### src/rtl/i2c_byte_shifter.sv
// I2C master data-phase shifter: takes one byte over valid/ready, shifts it onto SDA
// MSB first with generated SCL, samples the slave ACK and pulses done.
module i2c_byte_shifter #(
  parameter int HALF_PER = 25
) (
  input  logic       clk,
  input  logic       rst,
  input  logic       enable,
  input  logic       in_valid,
  input  logic [7:0] in_data,
  output logic       in_ready,
  input  logic       sda_in,
  output logic       sda_out,
  output logic       sda_oe,
  output logic       scl_out,
  output logic       busy,
  output logic       done,
  output logic       ack_ok,
  output logic       nack
);

  localparam int CW = (HALF_PER > 1) ? $clog2(HALF_PER) : 1;

  typedef enum logic [2:0] {IDLE, LOW, HIGH, ACK_LOW, ACK_HIGH, DONE} state_t;

  state_t        state_q, state_d;
  logic [CW-1:0] cnt_q, cnt_d;
  logic [2:0]    bit_q, bit_d;
  logic [7:0]    sh_q, sh_d;
  logic          scl_q, scl_d;
  logic          sda_q, sda_d;
  logic          oe_q, oe_d;
  logic          busy_q, busy_d;
  logic          done_q, done_d;
  logic          ack_q, ack_d;
  logic          nack_q, nack_d;
  logic          rdy_q, rdy_d;
  logic          phase_end;
  logic          accept;

  assign phase_end = (cnt_q == CW'(HALF_PER - 1));
  assign accept    = in_valid & rdy_q & enable & (state_q == IDLE);

  always_comb begin
    state_d = state_q;
    cnt_d   = cnt_q + CW'(1);
    bit_d   = bit_q;
    sh_d    = sh_q;
    scl_d   = scl_q;
    sda_d   = sda_q;
    oe_d    = oe_q;
    busy_d  = busy_q;
    done_d  = 1'b0;
    ack_d   = ack_q;
    nack_d  = nack_q;

    if (!enable) begin
      // Abort: release the bus entirely, keep the last ACK result
      state_d = IDLE;
      cnt_d   = '0;
      scl_d   = 1'b1;
      sda_d   = 1'b1;
      oe_d    = 1'b0;
      busy_d  = 1'b0;
    end else begin
      unique case (state_q)
        IDLE: begin
          cnt_d = '0;
          if (accept) begin
            state_d = LOW;
            sh_d    = in_data;
            bit_d   = 3'd7;
            scl_d   = 1'b0;
            sda_d   = in_data[7];
            oe_d    = ~in_data[7];
            busy_d  = 1'b1;
            ack_d   = 1'b0;
            nack_d  = 1'b0;
          end
        end
        LOW: begin
          if (phase_end) begin
            state_d = HIGH;
            cnt_d   = '0;
            scl_d   = 1'b1;
          end
        end
        HIGH: begin
          if (phase_end) begin
            cnt_d = '0;
            scl_d = 1'b0;
            bit_d = bit_q - 3'd1;
            if (bit_q == 3'd0) begin
              state_d = ACK_LOW;
              sda_d   = 1'b1;
              oe_d    = 1'b0;
            end else begin
              // SDA only moves together with the SCL falling edge
              state_d = LOW;
              sh_d    = {sh_q[6:0], 1'b0};
              sda_d   = sh_q[6];
              oe_d    = ~sh_q[6];
            end
          end
        end
        ACK_LOW: begin
          if (phase_end) begin
            state_d = ACK_HIGH;
            cnt_d   = '0;
            scl_d   = 1'b1;
          end
        end
        ACK_HIGH: begin
          if (phase_end) begin
            state_d = DONE;
            cnt_d   = '0;
            scl_d   = 1'b0;
            done_d  = 1'b1;
            ack_d   = ~sda_in;
            nack_d  = sda_in;
          end
        end
        DONE: begin
          // SCL stays low in IDLE; the stop generator takes over the bus
          state_d = IDLE;
          cnt_d   = '0;
          busy_d  = 1'b0;
        end
        default: begin
          state_d = IDLE;
          cnt_d   = '0;
        end
      endcase
    end

    rdy_d = enable & (state_d == IDLE);
  end

  always_ff @(posedge clk or posedge rst) begin
    if (rst) begin
      state_q <= IDLE;
      cnt_q   <= '0;
      bit_q   <= 3'd7;
      sh_q    <= '0;
      scl_q   <= 1'b1;
      sda_q   <= 1'b1;
      oe_q    <= 1'b0;
      busy_q  <= 1'b0;
      done_q  <= 1'b0;
      ack_q   <= 1'b0;
      nack_q  <= 1'b0;
      rdy_q   <= 1'b0;
    end else begin
      state_q <= state_d;
      cnt_q   <= cnt_d;
      bit_q   <= bit_d;
      sh_q    <= sh_d;
      scl_q   <= scl_d;
      sda_q   <= sda_d;
      oe_q    <= oe_d;
      busy_q  <= busy_d;
      done_q  <= done_d;
      ack_q   <= ack_d;
      nack_q  <= nack_d;
      rdy_q   <= rdy_d;
    end
  end

  assign in_ready = rdy_q;
  assign sda_out  = sda_q;
  assign sda_oe   = oe_q;
  assign scl_out  = scl_q;
  assign busy     = busy_q;
  assign done     = done_q;
  assign ack_ok   = ack_q;
  assign nack     = nack_q;

endmodule
### config.mk
export PLATFORM = ihp-sg13g2
export DESIGN_NAME = i2c_byte_shifter
export DESIGN_NICKNAME = d
export VERILOG_FILES = /design/src/rtl/i2c_byte_shifter.sv
export SDC_FILE = /design/constraint.sdc
export NUM_CORES = 1
export LEC_CHECK = 0
export BUFFER_PORTS_ARGS = -buffer_cell sg13g2_buf_1
export CORE_MARGIN = 20
export CORE_UTILIZATION = 55
export CTS_BUF_LIST = sg13g2_buf_4
export CTS_CLUSTER_DIAMETER = 100
export DETAILED_ROUTE_END_ITERATION = 10
export GPL_ROUTABILITY_DRIVEN = 0
export PLACE_DENSITY = 0.79
export SYNTH_ARGS = -nofsm -noshare
export SYNTH_HDL_FRONTEND = slang
export SYNTH_SLANG_ARGS = --single-unit
### constraint.sdc
create_clock -name clk -period 2.6 [get_ports clk]
set_input_delay 0.39 -clock clk [delete_from_list [all_inputs] [get_ports clk]]
set_output_delay 0.39 -clock clk [all_outputs]
set_load 0.02 [all_outputs]
### ihp-sg13g2_excerpts/config.mk
# Excerpt of ihp-sg13g2/config.mk
# The design's config.mk overrides what is set with ?=.
export DONT_USE_CELLS += \
sg13g2_lgcp_1 \
sg13g2_sighold \
sg13g2_slgcp_1 \
sg13g2_dfrbp_2
export IO_PLACER_V ?= Metal2
export IO_PLACER_H ?= Metal3
export CORE_MARGIN ?= 17.5
export PLACE_DENSITY ?= 0.65
export MIN_ROUTING_LAYER    ?= Metal2
export MAX_ROUTING_LAYER    ?= Metal5
### ihp-sg13g2_excerpts/tech.lef
# Excerpt of ihp-sg13g2/lef/sg13g2_tech.lef
LAYER Metal2
  TYPE ROUTING ;
  DIRECTION VERTICAL ;
  PITCH 0.48 ;
  WIDTH 0.20 ;
END Metal2
LAYER Metal3
  TYPE ROUTING ;
  DIRECTION HORIZONTAL ;
  PITCH 0.42 ;
  WIDTH 0.20 ;
END Metal3
LAYER Metal4
  TYPE ROUTING ;
  DIRECTION VERTICAL ;
  PITCH 0.48 ;
  WIDTH 0.20 ;
END Metal4
LAYER Metal5
  TYPE ROUTING ;
  DIRECTION HORIZONTAL ;
  PITCH 0.42 ;
  WIDTH 0.20 ;
END Metal5
# Excerpt of ihp-sg13g2/lef/sg13g2_stdcell.lef
SITE CoreSite
  CLASS CORE ;
  SIZE 0.48 BY 3.78 ;
END CoreSite
### ihp-sg13g2_excerpts/setRC.tcl
# Excerpt of ihp-sg13g2/setRC.tcl
# kohm/um and pF/um, for estimates until the routed wires are extracted.
set_layer_rc -layer Metal2 -resistance 2.53519E-03 -capacitance 1.69121E-04
set_layer_rc -layer Metal3 -resistance 1.54329E-03 -capacitance 1.82832E-04
set_layer_rc -layer Metal4 -resistance 6.31424E-04 -capacitance 1.66454E-04
set_layer_rc -layer Metal5 -resistance 6.84051E-04 -capacitance 8.57431E-05
set_wire_rc -signal -resistance 2.07259E-03 -capacitance 1.73072E-04
set_wire_rc -clock -resistance 2.48603E-03 -capacitance 1.44812E-04
### ihp-sg13g2_excerpts/cells.lib
/* An excerpt, not the whole library; the values are those that the flow read. It holds, for a
   selection of cell families, the type with the most instances after synthesis (run 1). It also
   covers part of the worst setup path after synthesis (run 1). Some of that path's arcs have their
   delay table, in full. Of an arc's conditions, only those that set its delay on the path are kept.
   Other cells, attributes and tables are omitted. */
/* ihp-sg13g2/lib/sg13g2_stdcell_typ_1p20V_25C.lib */
library (sg13g2_stdcell_typ_1p20V_25C) {
  delay_model : table_lookup;
  capacitive_load_unit (1,pf);
  leakage_power_unit : "1pW";
  time_unit : "1ns";
  voltage_unit : "1V";
  input_threshold_pct_fall : 50;
  input_threshold_pct_rise : 50;
  nom_temperature : 25;
  nom_voltage : 1.2;
  output_threshold_pct_fall : 50;
  output_threshold_pct_rise : 50;
  slew_lower_threshold_pct_fall : 20;
  slew_lower_threshold_pct_rise : 20;
  slew_upper_threshold_pct_fall : 80;
  slew_upper_threshold_pct_rise : 80;
  operating_conditions (sg13g2_stdcell_typ_1p20V_25C) {
    process : 1;
    temperature : 25;
    voltage : 1.2;
  }
  lu_table_template (TIMING_DELAY_7x7ds1) {
    variable_1 : input_net_transition;
    variable_2 : total_output_net_capacitance;
  }
  cell (sg13g2_buf_4) {
    area : 14.5152;
    pin (X) {
      direction : "output";
      function : "A";
      timing () {
        related_pin : "A";
        timing_sense : positive_unate;
        timing_type : combinational;
        cell_fall (TIMING_DELAY_7x7ds1) {
          index_1 ("0.0186, 0.0966, 0.174, 0.3294, 0.6408, 1.263, 2.5074");
          index_2 ("0.001, 0.0936, 0.156, 0.2592, 0.432, 0.72, 1.2");
          values ( \
            "0.0624446, 0.126646, 0.162059, 0.219971, 0.3164, 0.47678, 0.744084", \
            "0.0998451, 0.165055, 0.200625, 0.258456, 0.354944, 0.515315, 0.782426", \
            "0.124525, 0.191821, 0.227359, 0.285247, 0.381483, 0.541902, 0.809068", \
            "0.159644, 0.231784, 0.267445, 0.325087, 0.421314, 0.581694, 0.848629", \
            "0.206049, 0.287523, 0.324136, 0.381138, 0.476863, 0.636349, 0.903047", \
            "0.260422, 0.356317, 0.393672, 0.451581, 0.546171, 0.704788, 0.970741", \
            "0.316414, 0.433542, 0.476436, 0.536923, 0.632485, 0.792146, 1.05667" \
          );
        }
      }
    }
    pin (A) {
      direction : "input";
      capacitance : 0.00370215;
    }
  }
  cell (sg13g2_dfrbpq_1) {
    area : 48.9888;
    cell_leakage_power : 510.516;
    pin (Q) {
      direction : "output";
      function : "IQ";
    }
    pin (CLK) {
      direction : "input";
      capacitance : 0.00276968;
    }
    pin (D) {
      direction : "input";
      capacitance : 0.00141962;
    }
    pin (RESET_B) {
      direction : "input";
      capacitance : 0.00508666;
    }
    ff (IQ,IQN) {
      clear : "RESET_B'";
      clocked_on : "CLK";
      next_state : "D";
    }
  }
  cell (sg13g2_inv_1) {
    area : 5.4432;
    cell_leakage_power : 63.0032;
    pin (Y) {
      direction : "output";
      function : "!(A)";
    }
    pin (A) {
      direction : "input";
      capacitance : 0.00286745;
    }
  }
  cell (sg13g2_mux2_1) {
    area : 18.144;
    cell_leakage_power : 246.339;
    pin (X) {
      direction : "output";
      function : "(!S*A0)+(S*A1)";
      timing () {
        related_pin : "S";
        timing_sense : negative_unate;
        timing_type : combinational;
        when : "(A0 * !A1)";
        cell_rise (TIMING_DELAY_7x7ds1) {
          index_1 ("0.0186, 0.0966, 0.174, 0.3294, 0.6408, 1.263, 2.5074");
          index_2 ("0.001, 0.0234, 0.039, 0.0648, 0.108, 0.18, 0.3");
          values ( \
            "0.115562, 0.184804, 0.228487, 0.300162, 0.420002, 0.619189, 0.950864", \
            "0.148863, 0.218209, 0.261906, 0.333675, 0.453421, 0.652689, 0.984593", \
            "0.169573, 0.238893, 0.282511, 0.354227, 0.473924, 0.673092, 1.00505", \
            "0.198968, 0.268352, 0.312032, 0.383808, 0.503451, 0.702602, 1.03451", \
            "0.239616, 0.309238, 0.352924, 0.424786, 0.544443, 0.743686, 1.07545", \
            "0.291374, 0.361519, 0.405289, 0.477068, 0.596893, 0.796155, 1.12786", \
            "0.354329, 0.426147, 0.46997, 0.541779, 0.661602, 0.861093, 1.19323" \
          );
        }
      }
    }
    pin (A0) {
      direction : "input";
      capacitance : 0.00278055;
    }
    pin (A1) {
      direction : "input";
      capacitance : 0.00288461;
    }
    pin (S) {
      direction : "input";
      capacitance : 0.00505031;
    }
  }
  cell (sg13g2_nand4_1) {
    area : 10.8864;
    pin (Y) {
      direction : "output";
      function : "!(A*B*C*D)";
      timing () {
        related_pin : "B";
        timing_sense : negative_unate;
        timing_type : combinational;
        cell_fall (TIMING_DELAY_7x7ds1) {
          index_1 ("0.0186, 0.0966, 0.174, 0.3294, 0.6408, 1.263, 2.5074");
          index_2 ("0.001, 0.0234, 0.039, 0.0648, 0.108, 0.18, 0.3");
          values ( \
            "0.0712232, 0.249198, 0.371532, 0.573904, 0.912287, 1.4768, 2.41725", \
            "0.0971045, 0.281225, 0.404159, 0.607289, 0.945852, 1.51009, 2.45048", \
            "0.115536, 0.311595, 0.435433, 0.638403, 0.97753, 1.54208, 2.48256", \
            "0.142168, 0.366828, 0.495835, 0.701153, 1.0408, 1.60588, 2.54714", \
            "0.179651, 0.458491, 0.602686, 0.821321, 1.16821, 1.73442, 2.67545", \
            "0.235331, 0.597597, 0.774187, 1.02576, 1.4034, 1.98936, 2.93715", \
            "0.322433, 0.80121, 1.02814, 1.34115, 1.78887, 2.44142, 3.4374" \
          );
        }
      }
    }
    pin (A) {
      direction : "input";
      capacitance : 0.00287103;
    }
    pin (B) {
      direction : "input";
      capacitance : 0.00301034;
    }
    pin (C) {
      direction : "input";
      capacitance : 0.00302907;
    }
    pin (D) {
      direction : "input";
      capacitance : 0.00299934;
    }
  }
  cell (sg13g2_nor2_1) {
    area : 7.2576;
    cell_leakage_power : 82.9235;
    pin (Y) {
      direction : "output";
      function : "!(A+B)";
    }
    pin (A) {
      direction : "input";
      capacitance : 0.00304068;
    }
    pin (B) {
      direction : "input";
      capacitance : 0.00291906;
    }
  }
  cell (sg13g2_o21ai_1) {
    area : 9.072;
    cell_leakage_power : 126.64;
    pin (Y) {
      direction : "output";
      function : "!((A1+A2)*B1)";
    }
    pin (A1) {
      direction : "input";
      capacitance : 0.00337155;
    }
    pin (A2) {
      direction : "input";
      capacitance : 0.0033406;
    }
    pin (B1) {
      direction : "input";
      capacitance : 0.00320963;
    }
  }
}
Word-level counts from Yosys, hierarchy flattened
Cells that the tools add are included.
W data, S select, Z words.
{"block": "word_totals", "out_inout_bits": 8, "memories": 0, "ram_bits": 0, "mem_bits_ro": 0, "in_bits": 13, "ff_bits": 26, "latchBits": 0}
{"block": "op_classes", "eq_ne": 17, "n_bitwise": 7, "n_shift": 0, "mul": 0, "n_lt_le_gt_ge": 0, "n_div": 0, "n_mux": 43, "n_addsub": 2, "n_reduce_logical": 14}
{"operator": "$mux W3", "n": 8}
{"operator": "$mux W7", "n": 3}
{"operator": "$mux W1", "n": 19}
{"operator": "$mux W5", "n": 3}
{"operator": "$pmux W3 S5", "n": 1}
{"operator": "$pmux W7 S2", "n": 1}
{"operator": "$reduce_and A4 Y1", "n": 3}
{"operator": "$pmux W1 S2", "n": 5}
{"operator": "$logic_not A3 Y1", "n": 3}
{"operator": "$ne A2 B2 Y1 const B", "n": 4}
{"operator": "$eq A3 B2 Y1 const B", "n": 2}
{"operator": "$eq A3 B3 Y1 const B", "n": 2}
{"operator": "$ne A3 B1 Y1 const B", "n": 2}
{"operator": "$ne A3 B2 Y1 const B", "n": 2}
{"operator": "$ne A3 B3 Y1 const B", "n": 2}
{"operator": "$pmux W3 S2", "n": 1}
{"operator": "$add A5 B1 Y5 const B", "n": 1}
{"operator": "$eq A5 B5 Y1 const B", "n": 1}
{"operator": "$reduce_and A5 Y1", "n": 1}
{"operator": "$and A1 B1 Y1", "n": 4}
{"operator": "$ne A4 B3 Y1 const B", "n": 1}
{"operator": "$reduce_bool A2 Y1", "n": 2}
{"operator": "$reduce_or A2 Y1", "n": 2}
{"operator": "$reduce_or A4 Y1", "n": 1}
{"operator": "7 further kinds", "n": 9}

Longest topological paths before layout
Gate-level depths: netlist (run 1).
{"block": "logic_depth", "ltp_word": 8, "mapped_depth": 8}

Worst setup path after synthesis (run 1)
Ideal clock, no wire load.
{"block": "synth_timing", "kind": "input port to flip-flop", "startpoint": "input port enable", "endpoint": "register sh_q[6]", "setup_slack_ns": 1.476, "path_buffers": 2, "cell_stages": 6, "arrival_time_ns": 1.006, "required_ns": 2.482, "cell_sequence": "buf_1 -> nand4_1 -> o21ai_1 -> nand2b_1 -> buf_4 -> mux2_1"}
{"block": "synth_via", "elab_chain_len": 4}
{"item": "start: declaration", "line_no": "8", "source": "input logic enable,"}
{"item": "$and A1 B1 Y1 (2 in a row)", "line_no": "42", "source": "assign accept = in_valid & rdy_q & enable & (state_q == IDLE);"}
{"item": "$ne A2 B2 Y1 (no line)"}
{"item": "$reduce_and A5 Y1 (no line) (*)"}
{"item": "end signal: assignment", "line_no": "144", "source": "sh_q <= '0;"}
{"item": "end signal: assignment", "line_no": "157", "source": "sh_q <= sh_d;"}
{"item": "end: declaration", "line_no": "29", "source": "logic [7:0] sh_q, sh_d;"}
Mark *: on every way between the ends. The rest lies on a longest branch, timed or not.
A chain may end at the register's enable or synchronous reset.

Worst setup path in the final report (run 1)
{"block": "layout_timing", "startpoint": "register state_q[0]", "endpoint": "register sh_q[5]"}
{"block": "layout_via", "elab_chain_len": 4}
{"item": "start: declaration", "line_no": "26", "source": "state_t state_q, state_d;"}
{"item": "start signal: assignment", "line_no": "154", "source": "state_q <= state_d;"}
{"item": "$logic_not A3 Y1", "line_no": "42, 66"}
{"item": "$and A1 B1 Y1", "line_no": "42"}
{"item": "$ne A2 B2 Y1 (no line)"}
{"item": "$reduce_and A5 Y1 (no line)"}
Several ways; a longest one is shown, not always the timed one.

The excerpt's cells in the synthesized netlist (run 1)
{"lib_cell": "dfrbpq_1", "n": 26, "area_um2": 1273.7}
{"lib_cell": "o21ai_1", "n": 15, "area_um2": 136.1}
{"lib_cell": "mux2_1", "n": 14, "area_um2": 254.0}
{"lib_cell": "nor2_1", "n": 12, "area_um2": 87.1}
{"lib_cell": "inv_1", "n": 10, "area_um2": 54.4}
{"lib_cell": "nand4_1", "n": 8, "area_um2": 87.1}
{"lib_cell": "buf_4", "n": 1, "area_um2": 14.5}
{"lib_cell": "other types (21)", "n": 57, "area_um2": 616.8}
{"lib_cell": "all cells", "n": 143, "area_um2": 2523.7}

Worst setup path after synthesis (run 1), arc by arc
Ideal clock, no wire load.
{"block": "synth_path_start", "kind": "input port to flip-flop", "input_arrival_ns": 0.3900}
{"lib_cell": "buf_1", "pins": "A->X", "edge_in_out": "rise->rise", "input_transition_ns": 0.0000, "fanout": 8, "load_cap_pF": 0.0225, "arc_delay_ns": 0.1047}
{"lib_cell": "nand4_1", "pins": "B->Y", "edge_in_out": "rise->fall", "input_transition_ns": 0.1001, "fanout": 2, "load_cap_pF": 0.0060, "arc_delay_ns": 0.1390}
{"lib_cell": "o21ai_1", "pins": "B1->Y", "edge_in_out": "fall->rise", "input_transition_ns": 0.1097, "fanout": 2, "load_cap_pF": 0.0062, "arc_delay_ns": 0.0758}
{"lib_cell": "nand2b_1", "pins": "B->Y", "edge_in_out": "rise->fall", "input_transition_ns": 0.0995, "fanout": 1, "load_cap_pF": 0.0036, "arc_delay_ns": 0.0739}
{"lib_cell": "buf_4", "pins": "A->X", "edge_in_out": "fall->fall", "input_transition_ns": 0.0436, "fanout": 7, "load_cap_pF": 0.0328, "arc_delay_ns": 0.0966}
{"lib_cell": "mux2_1", "pins": "S->X", "edge_in_out": "fall->rise", "input_transition_ns": 0.0402, "fanout": 1, "load_cap_pF": 0.0014, "arc_delay_ns": 0.1260}
{"block": "synth_path_end", "arrival_time_ns": 1.0060, "required_ns": 2.4822, "setup_slack_ns": 1.4762}

==> reports/summary.log, run 1 <==
[grt] pin count of the biggest net entering global routing 9
[timing] measured slew at the worst slew-check pin 0.236 ns
[clock_network] register clock-pin slew on the reported worst setup and hold paths 0.05 ns
[timing] top achievable clock speed 0.738 GHz
[timing] Fin Hold WS 0.306 ns
[grt] total global routing track utilization 0.0507
[cells_and_area] number of nets in the final layout 184
[drt] per-cell routed wire length 23.3 um
[grt] wire length of the first global-routing pass 6.47 mm
[clock_network] Max clock buf depth 2
[setup_path] start-to-end type of the worst setup path reg2reg
[cells_and_area] antenna fix cells 0
[drt] remaining number of nets flagged by the antenna check after routing 0
[placed_design] port buffer count 20
[logic_synthesis] cell type with the highest aggregate area in the netlist dfrbpq_1
[floorplanning] number of standard-cell rows in the floorplan 17
[timing] worst max-slew margin expressed relative to the limit 0.906
[logic_synthesis] most instantiated library cell after synthesis dfrbpq_1
[logic_synthesis] top cell types by occurrence after synthesis dfrbpq_1, o21ai_1, mux2_1
[timing] Fin. Hold Viols 0
[timing] final sum of negative setup slack 0 ns
[cells_and_area] final cell utilization of the core 0.624
[logic_synthesis] area share of the largest cell type after synthesis 0.505
[logic_synthesis] sequential cell area fraction in the yosys report 0.505
[logic_synthesis] syn nets 156
[setup_path] endpoint of the lowest-slack register-to-register path sh_q[5]
[drt] drt drc 0
[floorplanning] Tapcells 0
[clock_network] cts repair resizes 0
[timing] crit path setup slack, layout 1.25 ns
[floorplanning] die outline width 108 um
[logic_synthesis] warning count from the yosys run 1
[min_path] class of the most critical hold timing path reg2reg
[drt] vias post-DR 1061
[pwr] largest vdd supply drop 2.03 mV
[grt] number of global-route vias before repair 1073
[setup_path] termination of the worst setup path sh_q[5]
[logic_synthesis] syn_area_per_cell 17.6 um^2
[cells_and_area] Finished Layout Cells 171
[setup_path] CP Launch Point state_q[0]
[pwr] leakage power total 113 nW
[cells_and_area] Area growth, synth to finish 6.76%
[floorplanning] placeable core area 4320 um^2
[drt] DRT Pass-1 Iters 4
[setup_path] Worst setup EP type flip-flop
[logic_synthesis] leading register cell type out of synthesis dfrbpq_1
[floorplanning] chip height 108 um
[timing] Final setup violation count 0
[clock_network] CTS Hold Bufs 0
[setup_path] number of buffer and inverter instances along the worst setup path 1
[setup_path] CP cell instances nor2b_2, nand2_2, buf_1, o21ai_1, nand2b_1, mux2_1
[placed_design] Post-DP HPWL 3.06 mm
[clock_network] Sink Count 26
[setup_path] Top delay family on crit path simple AND/OR/NAND/NOR gates
[timing] period utilization 0.521
[setup_path] kind of start point of the critical path flip-flop
[pwr] power density of the placed cells 308 nW/um^2
[setup_path] arrival time of the worst setup path 1.42 ns
[timing] setup repair after global routing missed its margin false
[pwr] Final Total Pwr 0.829 mW
[logic_synthesis] ranking of synthesized cells by area dfrbpq_1, mux2_1, o21ai_1
[clock_network] deepest level of the CTS H-tree 2
[logic_synthesis] post-synthesis instance total 143
[drt] DRT Wirelength 3.99 mm
[clock_network] CTS tree done
[clock_network] CTS Buf Count 5
[setup_path] setup slack of the most critical reg-to-reg path 1.25 ns
[placed_design] area after detailed placement 2610 um^2
[logic_synthesis] number of synthesized register bits 26
[floorplanning] Initial Util 0.584
[clock_network] Setup Buffers After CTS 0
[setup_path] RR Startpoint state_q[0]
[floorplanning] num ports 21
[status] result of the run finished clean
[setup_path] slowest stage cell, crit path dfrbpq_1
[timing] pins over their fanout limit 0
[placed_design] placed instance count 164
[drt] via density per instance 6.20
[setup_path] largest fanout on the critical path 7
[timing] Setup Skew 0.00264 ns
[drt] iteration-0 DRC count of the detailed router 35
[clock_network] Clock Tree Root buf_4
[min_path] Cells on Worst Hold Path 2
[grt] overflow left after global routing 0
[placed_design] setup slack at placement 1.14 ns
[logic_synthesis] count of cell types in the netlist 28
[floorplanning] area of the die 11600 um^2
[logic_synthesis] Netlist Area Pre-Place 2520 um^2
[setup_path] depth of the worst register-to-register path 6
[flow_run] Max-cap violations 0
[cells_and_area] final non-filler cell area 2690 um^2
[timing] number of slew-limit violations in the final report 0
[cells_and_area] proportion of layout cells with a drive suffix above 1 0.0585
[setup_path] CP Depth 6
[timing] clock period minus final worst setup slack 1.35 ns
[grt] initial antenna violation count 0
[clock_network] worst-skew pair later-pin latency 0.19 ns
[setup_path] CP peak stage delay 0.25 ns
[setup_path] data required time of the critical path 2.67 ns
==> how the worst min path moves through the flow <==
stage | start | endpoint | slack [ns]
finish | nack | nack | 0.31
global route | nack | nack | 0.32
CTS | nack | nack | 0.31
detailed placement | nack | nack | 0.29
global placement | sda_oe | sda_oe | 0.29
floorplan | bit_q[2] | bit_q[2] | 0.28
==> placed cells by master, fill, tap and decap left out, types with 5 or more instances in the layout <==
cell type | synthesis | routed
nor2_1 | 12 | 12
nand2_1 | 9 | 9
inv_1 | 10 | 12
o21ai_1 | 15 | 15
buf_1 | 3 | 29
buf_4 | 1 | 5
dfrbpq_1 | 26 | 26
mux2_1 | 14 | 14
a21oi_1 | 5 | 5
nand4_1 | 8 | 8
and2_1 | 8 | 8
==> flip-flops by register name, indices dropped and copies added, names as in the netlist, 3 cells and up <==
| register | cells |
|---|---|
| sh_q | 7 |
| bit_q | 3 |
| state_q | 3 |
| cnt_q | 5 |
==> area by class of cell <==
class	count	area (um^2)
inverter	11	61.7
clock inverter	2	10.9
clock buffer	5	72.6
sequential	26	1270
timing repair buffer	29	210
fill	223	1620
multi-input combinational	98	1070
==> tightest hold or removal path: stages (launching register included) <==
cell and delay (ns):
dfrbpq_1 0.19, nand2_1 0.04, o21ai_1 0.04
==> cell families after synthesis <==
kind of cell / after synthesis / synth area share
AND/OR/NAND/NOR: 54 / 0.198
buffers and inverters: 19 / 0.0733
multiplexers: 14 / 0.101
flip-flops: 26 / 0.505
XOR/XNOR: 4 / 0.0230
AO/OA/AOI/OAI: 26 / 0.0999
==> per-layer routing <==
layer	routed length [um]	GRT usage	vias to the layer above
Metal1	-	-	568
Metal2	2320	0.138	473
Metal3	1580	0.0735	20
Metal4	86	0	0
Metal5	0	0	-
==> power by group <==
part,internal (mW),switching (mW)
Clock,0.0734,0.0813
Sequential,0.593,0.0161
Combinational,0.0323,0.0330
Total,0.698,0.130
Power figures use the tool's default switching activity.
==> run 2: changes to the inputs <==
==> constraint.sdc (replaced) <==
create_clock -name clk -period 1.35 [get_ports clk]
set_input_delay 0.2025 -clock clk [delete_from_list [all_inputs] [get_ports clk]]
set_output_delay 0.2025 -clock clk [all_outputs]
set_load 0.02 [all_outputs]
==> run 2 against run 1 <==
Against the previous run:
- utilization is 0.34 points higher
- via count is 2.9% higher
- maximum frequency is 13% higher
- critical path depth is 1 lower
- first-iteration DRC count is 97% higher
- non-clock buffer count is 2 higher
- clock power is 95% higher
- critical path type unchanged
- critical endpoint unchanged
- largest power group unchanged
==> reports/summary.log, run 2 (synthesis results as in run 1) <==
[drt] per-cell routed wire length 23.7 um
[setup_path] CP Depth 5
[drt] via density per instance 6.31
[timing] Fin. Hold Viols 0
[timing] pins over their fanout limit 0
[drt] DRT Wirelength 4.10 mm
[setup_path] CP cell instances nor2_2, nand4_1, o21ai_1, nand2b_1, mux2_1
[setup_path] depth of the worst register-to-register path 5
[cells_and_area] number of flip-flops under the largest register name 7
[floorplanning] chip height 108 um
[drt] DRT Pass-1 Iters 4
[grt] overflow left after global routing 0
[flow_run] Max-cap violations 0
[setup_path] data required time of the critical path 1.43 ns
[cells_and_area] proportion of layout cells with a drive suffix above 1 0.0578
[setup_path] largest fanout on the critical path 7
[timing] worst max-slew margin expressed relative to the limit 0.902
[grt] pin count of the biggest net entering global routing 9
[clock_network] worst-skew pair later-pin latency 0.20 ns
[pwr] largest vdd supply drop 4.68 mV
[cells_and_area] Finished Layout Cells 173
[cells_and_area] Top Registers sh_q: 7 flops, cnt_q: 5 flops
[clock_network] CTS Buf Count 5
[cells_and_area] final cell utilization of the core 0.627
[drt] length of routed wiring on Metal2 2.30 mm
[clock_network] cts repair resizes 0
[setup_path] Worst setup EP type flip-flop
[clock_network] CTS tree done
[status] result of the run finished clean
[grt] initial antenna violation count 0
[floorplanning] Initial Util 0.584
[clock_network] CTS Hold Bufs 0
[setup_path] endpoint of the lowest-slack register-to-register path sh_q[5]
[floorplanning] num ports 21
[cells_and_area] antenna fix cells 0
[drt] vias post-DR 1092
[clock_network] register clock-pin slew on the reported worst setup and hold paths 0.05 ns
[setup_path] Top delay family on crit path simple AND/OR/NAND/NOR gates
[clock_network] deepest level of the CTS H-tree 2
[placed_design] area after detailed placement 2630 um^2
[grt] wire length of the first global-routing pass 6.44 mm
[drt] routed wl Metal3 1.66 mm
[floorplanning] die outline width 108 um
[drt] iteration-0 DRC count of the detailed router 69
[timing] clock period minus final worst setup slack 1.20 ns
[cells_and_area] final non-filler cell area 2710 um^2
[placed_design] port buffer count 20
[floorplanning] Tapcells 0
[timing] setup repair after global routing missed its margin false
[floorplanning] area of the die 11600 um^2
[timing] number of slew-limit violations in the final report 0
[setup_path] CP Launch Point cnt_q[0]
[cells_and_area] number of nets in the final layout 186
[drt] remaining number of nets flagged by the antenna check after routing 0
[setup_path] start-to-end type of the worst setup path reg2reg
[placed_design] setup slack at placement 0.151 ns
[setup_path] number of buffer and inverter instances along the worst setup path 0
[grt] number of global-route vias before repair 1080
[cells_and_area] most flop-heavy register sh_q
[setup_path] slowest stage cell, crit path nand2b_1
[min_path] class of the most critical hold timing path in2reg
[pwr] leakage power total 112 nW
[cells_and_area] number of fill cells 229
[setup_path] termination of the worst setup path sh_q[5]
[timing] crit path setup slack, layout 0.148 ns
[timing] top achievable clock speed 0.832 GHz
[setup_path] CP peak stage delay 0.25 ns
[floorplanning] placeable core area 4320 um^2
[timing] final sum of negative setup slack 0 ns
[setup_path] setup slack of the most critical reg-to-reg path 0.15 ns
[placed_design] placed instance count 166
[clock_network] Max clock buf depth 2
[timing] Setup Skew 0.00605 ns
[cells_and_area] Area growth, synth to finish 7.33%
[clock_network] Clock Tree Root buf_4
[grt] total global routing track utilization 0.0527
[clock_network] Setup Buffers After CTS 0
[pwr] power density of the placed cells 590 nW/um^2
[setup_path] RR Startpoint cnt_q[0]
[setup_path] arrival time of the worst setup path 1.28 ns
[cells_and_area] leading cell type in the layout, fill and taps excluded buf_1
[timing] period utilization 0.891
[timing] Final setup violation count 0
[placed_design] Post-DP HPWL 3.16 mm
[setup_path] kind of start point of the critical path flip-flop
[floorplanning] number of standard-cell rows in the floorplan 17
[timing] measured slew at the worst slew-check pin 0.245 ns
[drt] wire length on Metal4 138 um
[cells_and_area] most used cells in the layout excluding fill and tap cells buf_1, dfrbpq_1, o21ai_1
[clock_network] Sink Count 26
[drt] drt drc 0
-- run 2: changes by cell type in the layout (fill, tap and decap cells not counted), sizes merged --
cell / change
buf: +2
-- run 2: worst min-delay path by stage --
stage	from	endpoint	slack [ns]	cells past startpoint
2_1_floorplan	bit_q[2]	bit_q[2]	0.28	2
3_3_place_gp	nack	nack	0.29	2
3_5_place_dp	scl_out	scl_out	0.30	2
4_1_cts	in_data[0]	sh_q[0]	0.22	3
5_1_grt	in_data[0]	sh_q[0]	0.22	3
6_report	in_data[0]	sh_q[0]	0.23	3
-- run 2: final cells by class --
class                      count  area (um^2)  area share
clock inverter                 2         10.9     0.00402
timing repair buffer          31          225      0.0831
multi-input combinational     98         1070       0.393
sequential                    26         1270       0.470
inverter                      11         61.7      0.0228
clock buffer                   5         72.6      0.0268
-- run 2: metal layers --
layer	share of wire	vias up	GRT usage
Metal2	0.56	490	0.144
Metal5	0	-	0
Metal3	0.40	30	0.0758
Metal4	0.034	0	0
Metal1	-	572	-
-- run 2: tightest hold or removal path, stage by stage --
cell and delay [ns]:
buf_1 0.05, and2_1 0.06, a21o_1 0.07
-- run 2: power by group --
group | internal, mW | switching (mW)
Sequential | 1.14 | 0.0285
Clock | 0.141 | 0.160
Combinational | 0.0631 | 0.0627
-- run 2: per-stage QoR --
step / power, mW / hold WS (ns)
global route: 1.66 / 0.225
CTS: 1.61 / 0.219
floorplan: 1.27 / 0.277
detailed placement: 1.31 / 0.300
global placement: 1.30 / 0.285
finish: 1.60 / 0.226
==> run 3: changes to the inputs <==
==> constraint.sdc (replaced) <==
create_clock -name clk -period 1.19 [get_ports clk]
set_input_delay 0.1785 -clock clk [delete_from_list [all_inputs] [get_ports clk]]
set_output_delay 0.1785 -clock clk [all_outputs]
set_load 0.02 [all_outputs]
==> run 3 against run 2 <==
Against the previous run:
- combinational power is 13% higher
- setup slack got worse by 0.078 ns
- clock-buffer cell count did not move
- utilization rose by 0.21 points
- global-route usage is 0.074 points lower
- via count rose by 1.3%
- worst hold slack worse by 0.030 ns
- largest power group unchanged
- highest routed layer unchanged
==> reports/summary.log, run 3 (synthesis results as in run 1) <==
[grt] total global routing track utilization 0.0520
[timing] final sum of negative setup slack 0 ns
[clock_network] Setup Buffers After CTS 0
[cells_and_area] number of nets in the final layout 187
[grt] number of global-route vias before repair 1069
[drt] iteration-0 DRC count of the detailed router 87
[timing] worst max-slew margin expressed relative to the limit 0.909
[timing] pins over their fanout limit 0
[min_path] class of the most critical hold timing path in2reg
[drt] remaining number of nets flagged by the antenna check after routing 0
[timing] setup repair after global routing missed its margin false
[floorplanning] die outline width 108 um
[timing] crit path setup slack, layout 0.0695 ns
[setup_path] data required time of the critical path 1.27 ns
[cells_and_area] antenna fix cells 0
[timing] measured slew at the worst slew-check pin 0.229 ns
[pwr] power density of the placed cells 667 nW/um^2
[setup_path] CP cell instances nor2_2, nand4_1, o21ai_1, nand2b_1, buf_2, mux2_1
[drt] per-cell routed wire length 23.2 um
[setup_path] start-to-end type of the worst setup path reg2reg
[grt] overflow left after global routing 0
[grt] Metal2 routing resource usage after global routing 0.141
[setup_path] CP peak stage delay 0.23 ns
[grt] Metal4 usage in global routing 0
[cells_and_area] most flop-heavy register sh_q
[floorplanning] Tapcells 0
[setup_path] number of buffer and inverter instances along the worst setup path 1
[setup_path] Top delay family on crit path simple AND/OR/NAND/NOR gates
[grt] GRT busiest layer Metal2
[floorplanning] placeable core area 4320 um^2
[grt] initial antenna violation count 0
[timing] Final setup violation count 0
[clock_network] cts repair resizes 0
[drt] DRT Pass-1 Iters 4
[cells_and_area] proportion of layout cells with a drive suffix above 1 0.0632
[timing] top achievable clock speed 0.892 GHz
[grt] global-route track usage on Metal3 0.0758
[drt] drt drc 0
[clock_network] CTS Buf Count 5
[setup_path] arrival time of the worst setup path 1.20 ns
[pwr] leakage power total 112 nW
[placed_design] placed instance count 167
[timing] Fin. Hold Viols 0
[cells_and_area] Top Registers sh_q: 7 flops, cnt_q: 5 flops
[setup_path] slowest stage cell, crit path dfrbpq_1
[timing] Fin Hold WS 0.196 ns
[cells_and_area] leading cell type in the layout, fill and taps excluded buf_1
[cells_and_area] most used cells in the layout excluding fill and tap cells buf_1, dfrbpq_1, o21ai_1
[cells_and_area] final cell utilization of the core 0.629
[clock_network] CTS Hold Bufs 0
[timing] clock period minus final worst setup slack 1.12 ns
[timing] number of slew-limit violations in the final report 0
[clock_network] CTS tree done
[cells_and_area] Area growth, synth to finish 7.69%
[placed_design] setup slack at placement 0.0983 ns
[cells_and_area] number of flip-flops under the largest register name 7
[clock_network] Clock Tree Root buf_4
[clock_network] worst-skew pair later-pin latency 0.20 ns
[timing] Setup Skew 0.00801 ns
[drt] vias post-DR 1106
[grt] pin count of the biggest net entering global routing 9
[grt] wire length of the first global-routing pass 6.48 mm
[drt] via density per instance 6.36
[setup_path] Worst setup EP type flip-flop
[setup_path] kind of start point of the critical path flip-flop
[clock_network] deepest level of the CTS H-tree 2
[floorplanning] num ports 21
[floorplanning] Initial Util 0.584
[timing] period utilization 0.942
[setup_path] largest fanout on the critical path 7
[placed_design] port buffer count 20
[pwr] largest vdd supply drop 6.47 mV
[drt] DRT Wirelength 4.04 mm
[cells_and_area] Finished Layout Cells 174
[floorplanning] chip height 108 um
[clock_network] register clock-pin slew on the reported worst setup and hold paths 0.05 ns
[clock_network] Sink Count 26
[placed_design] Post-DP HPWL 3.20 mm
[floorplanning] area of the die 11600 um^2
[clock_network] Max clock buf depth 2
[floorplanning] number of standard-cell rows in the floorplan 17
[flow_run] Max-cap violations 0
[status] result of the run finished clean
run 3: changes by cell type in the layout (fill, tap and decap cells not counted), sizes merged:
cell	delta
buf	+1
run 3: layout make-up:
cell class	instances	area, um^2
multi-input cells	98	1070
repair buffers	32	234
clock inverters	2	10.9
clock buffers	5	72.6
inverters	11	61.7
flip-flops and latches	26	1270
fillers	229	1600
run 3: worst paths after layout:
path / startpoint / endpoint / slack, ns / cells past startpoint
setup / recovery: state_q[0] / sh_q[3] / 0.07 / 6
hold / removal: in_data[0] / sh_q[0] / 0.20 / 3
setup reg to reg: state_q[0] / sh_q[3] / 0.07 / 6
hold reg to reg: sda_oe / sda_oe / 0.30 / 2
max in group asynchronous: rst / sh_q[5] / 0.57 / 3
min in group asynchronous: rst / bit_q[2] / 0.32 / 2
run 3: worst register-to-register path: cells and delay by family (launching register included):
kind | cells | stage delay, ns
mux | 1 | 0.15
buf+inv | 1 | 0.13
compound gates | 1 | 0.09
simple gates | 3 | 0.41
flops | 1 | 0.23
run 3: report_power, final:
part           switching (mW)  internal [mW]
Clock                   0.184          0.160
Sequential             0.0314           1.29
Combinational          0.0702         0.0717
run 3: through the flow:
| stage | total power, mW | instance area, um^2 |
|---|---|---|
| floorplan | 1.44 | 2520 |
| global route | 1.87 | 2720 |
| detailed placement | 1.49 | 2630 |
| CTS | 1.82 | 2720 |
| finish | 1.81 | 2720 |
| global placement | 1.48 | 2630 |
run 3: per-layer routing:
layer,routed length (um),part of all wire
Metal2,2250,0.56
Metal3,1660,0.41
Metal4,121,0.030
Metal5,0,0
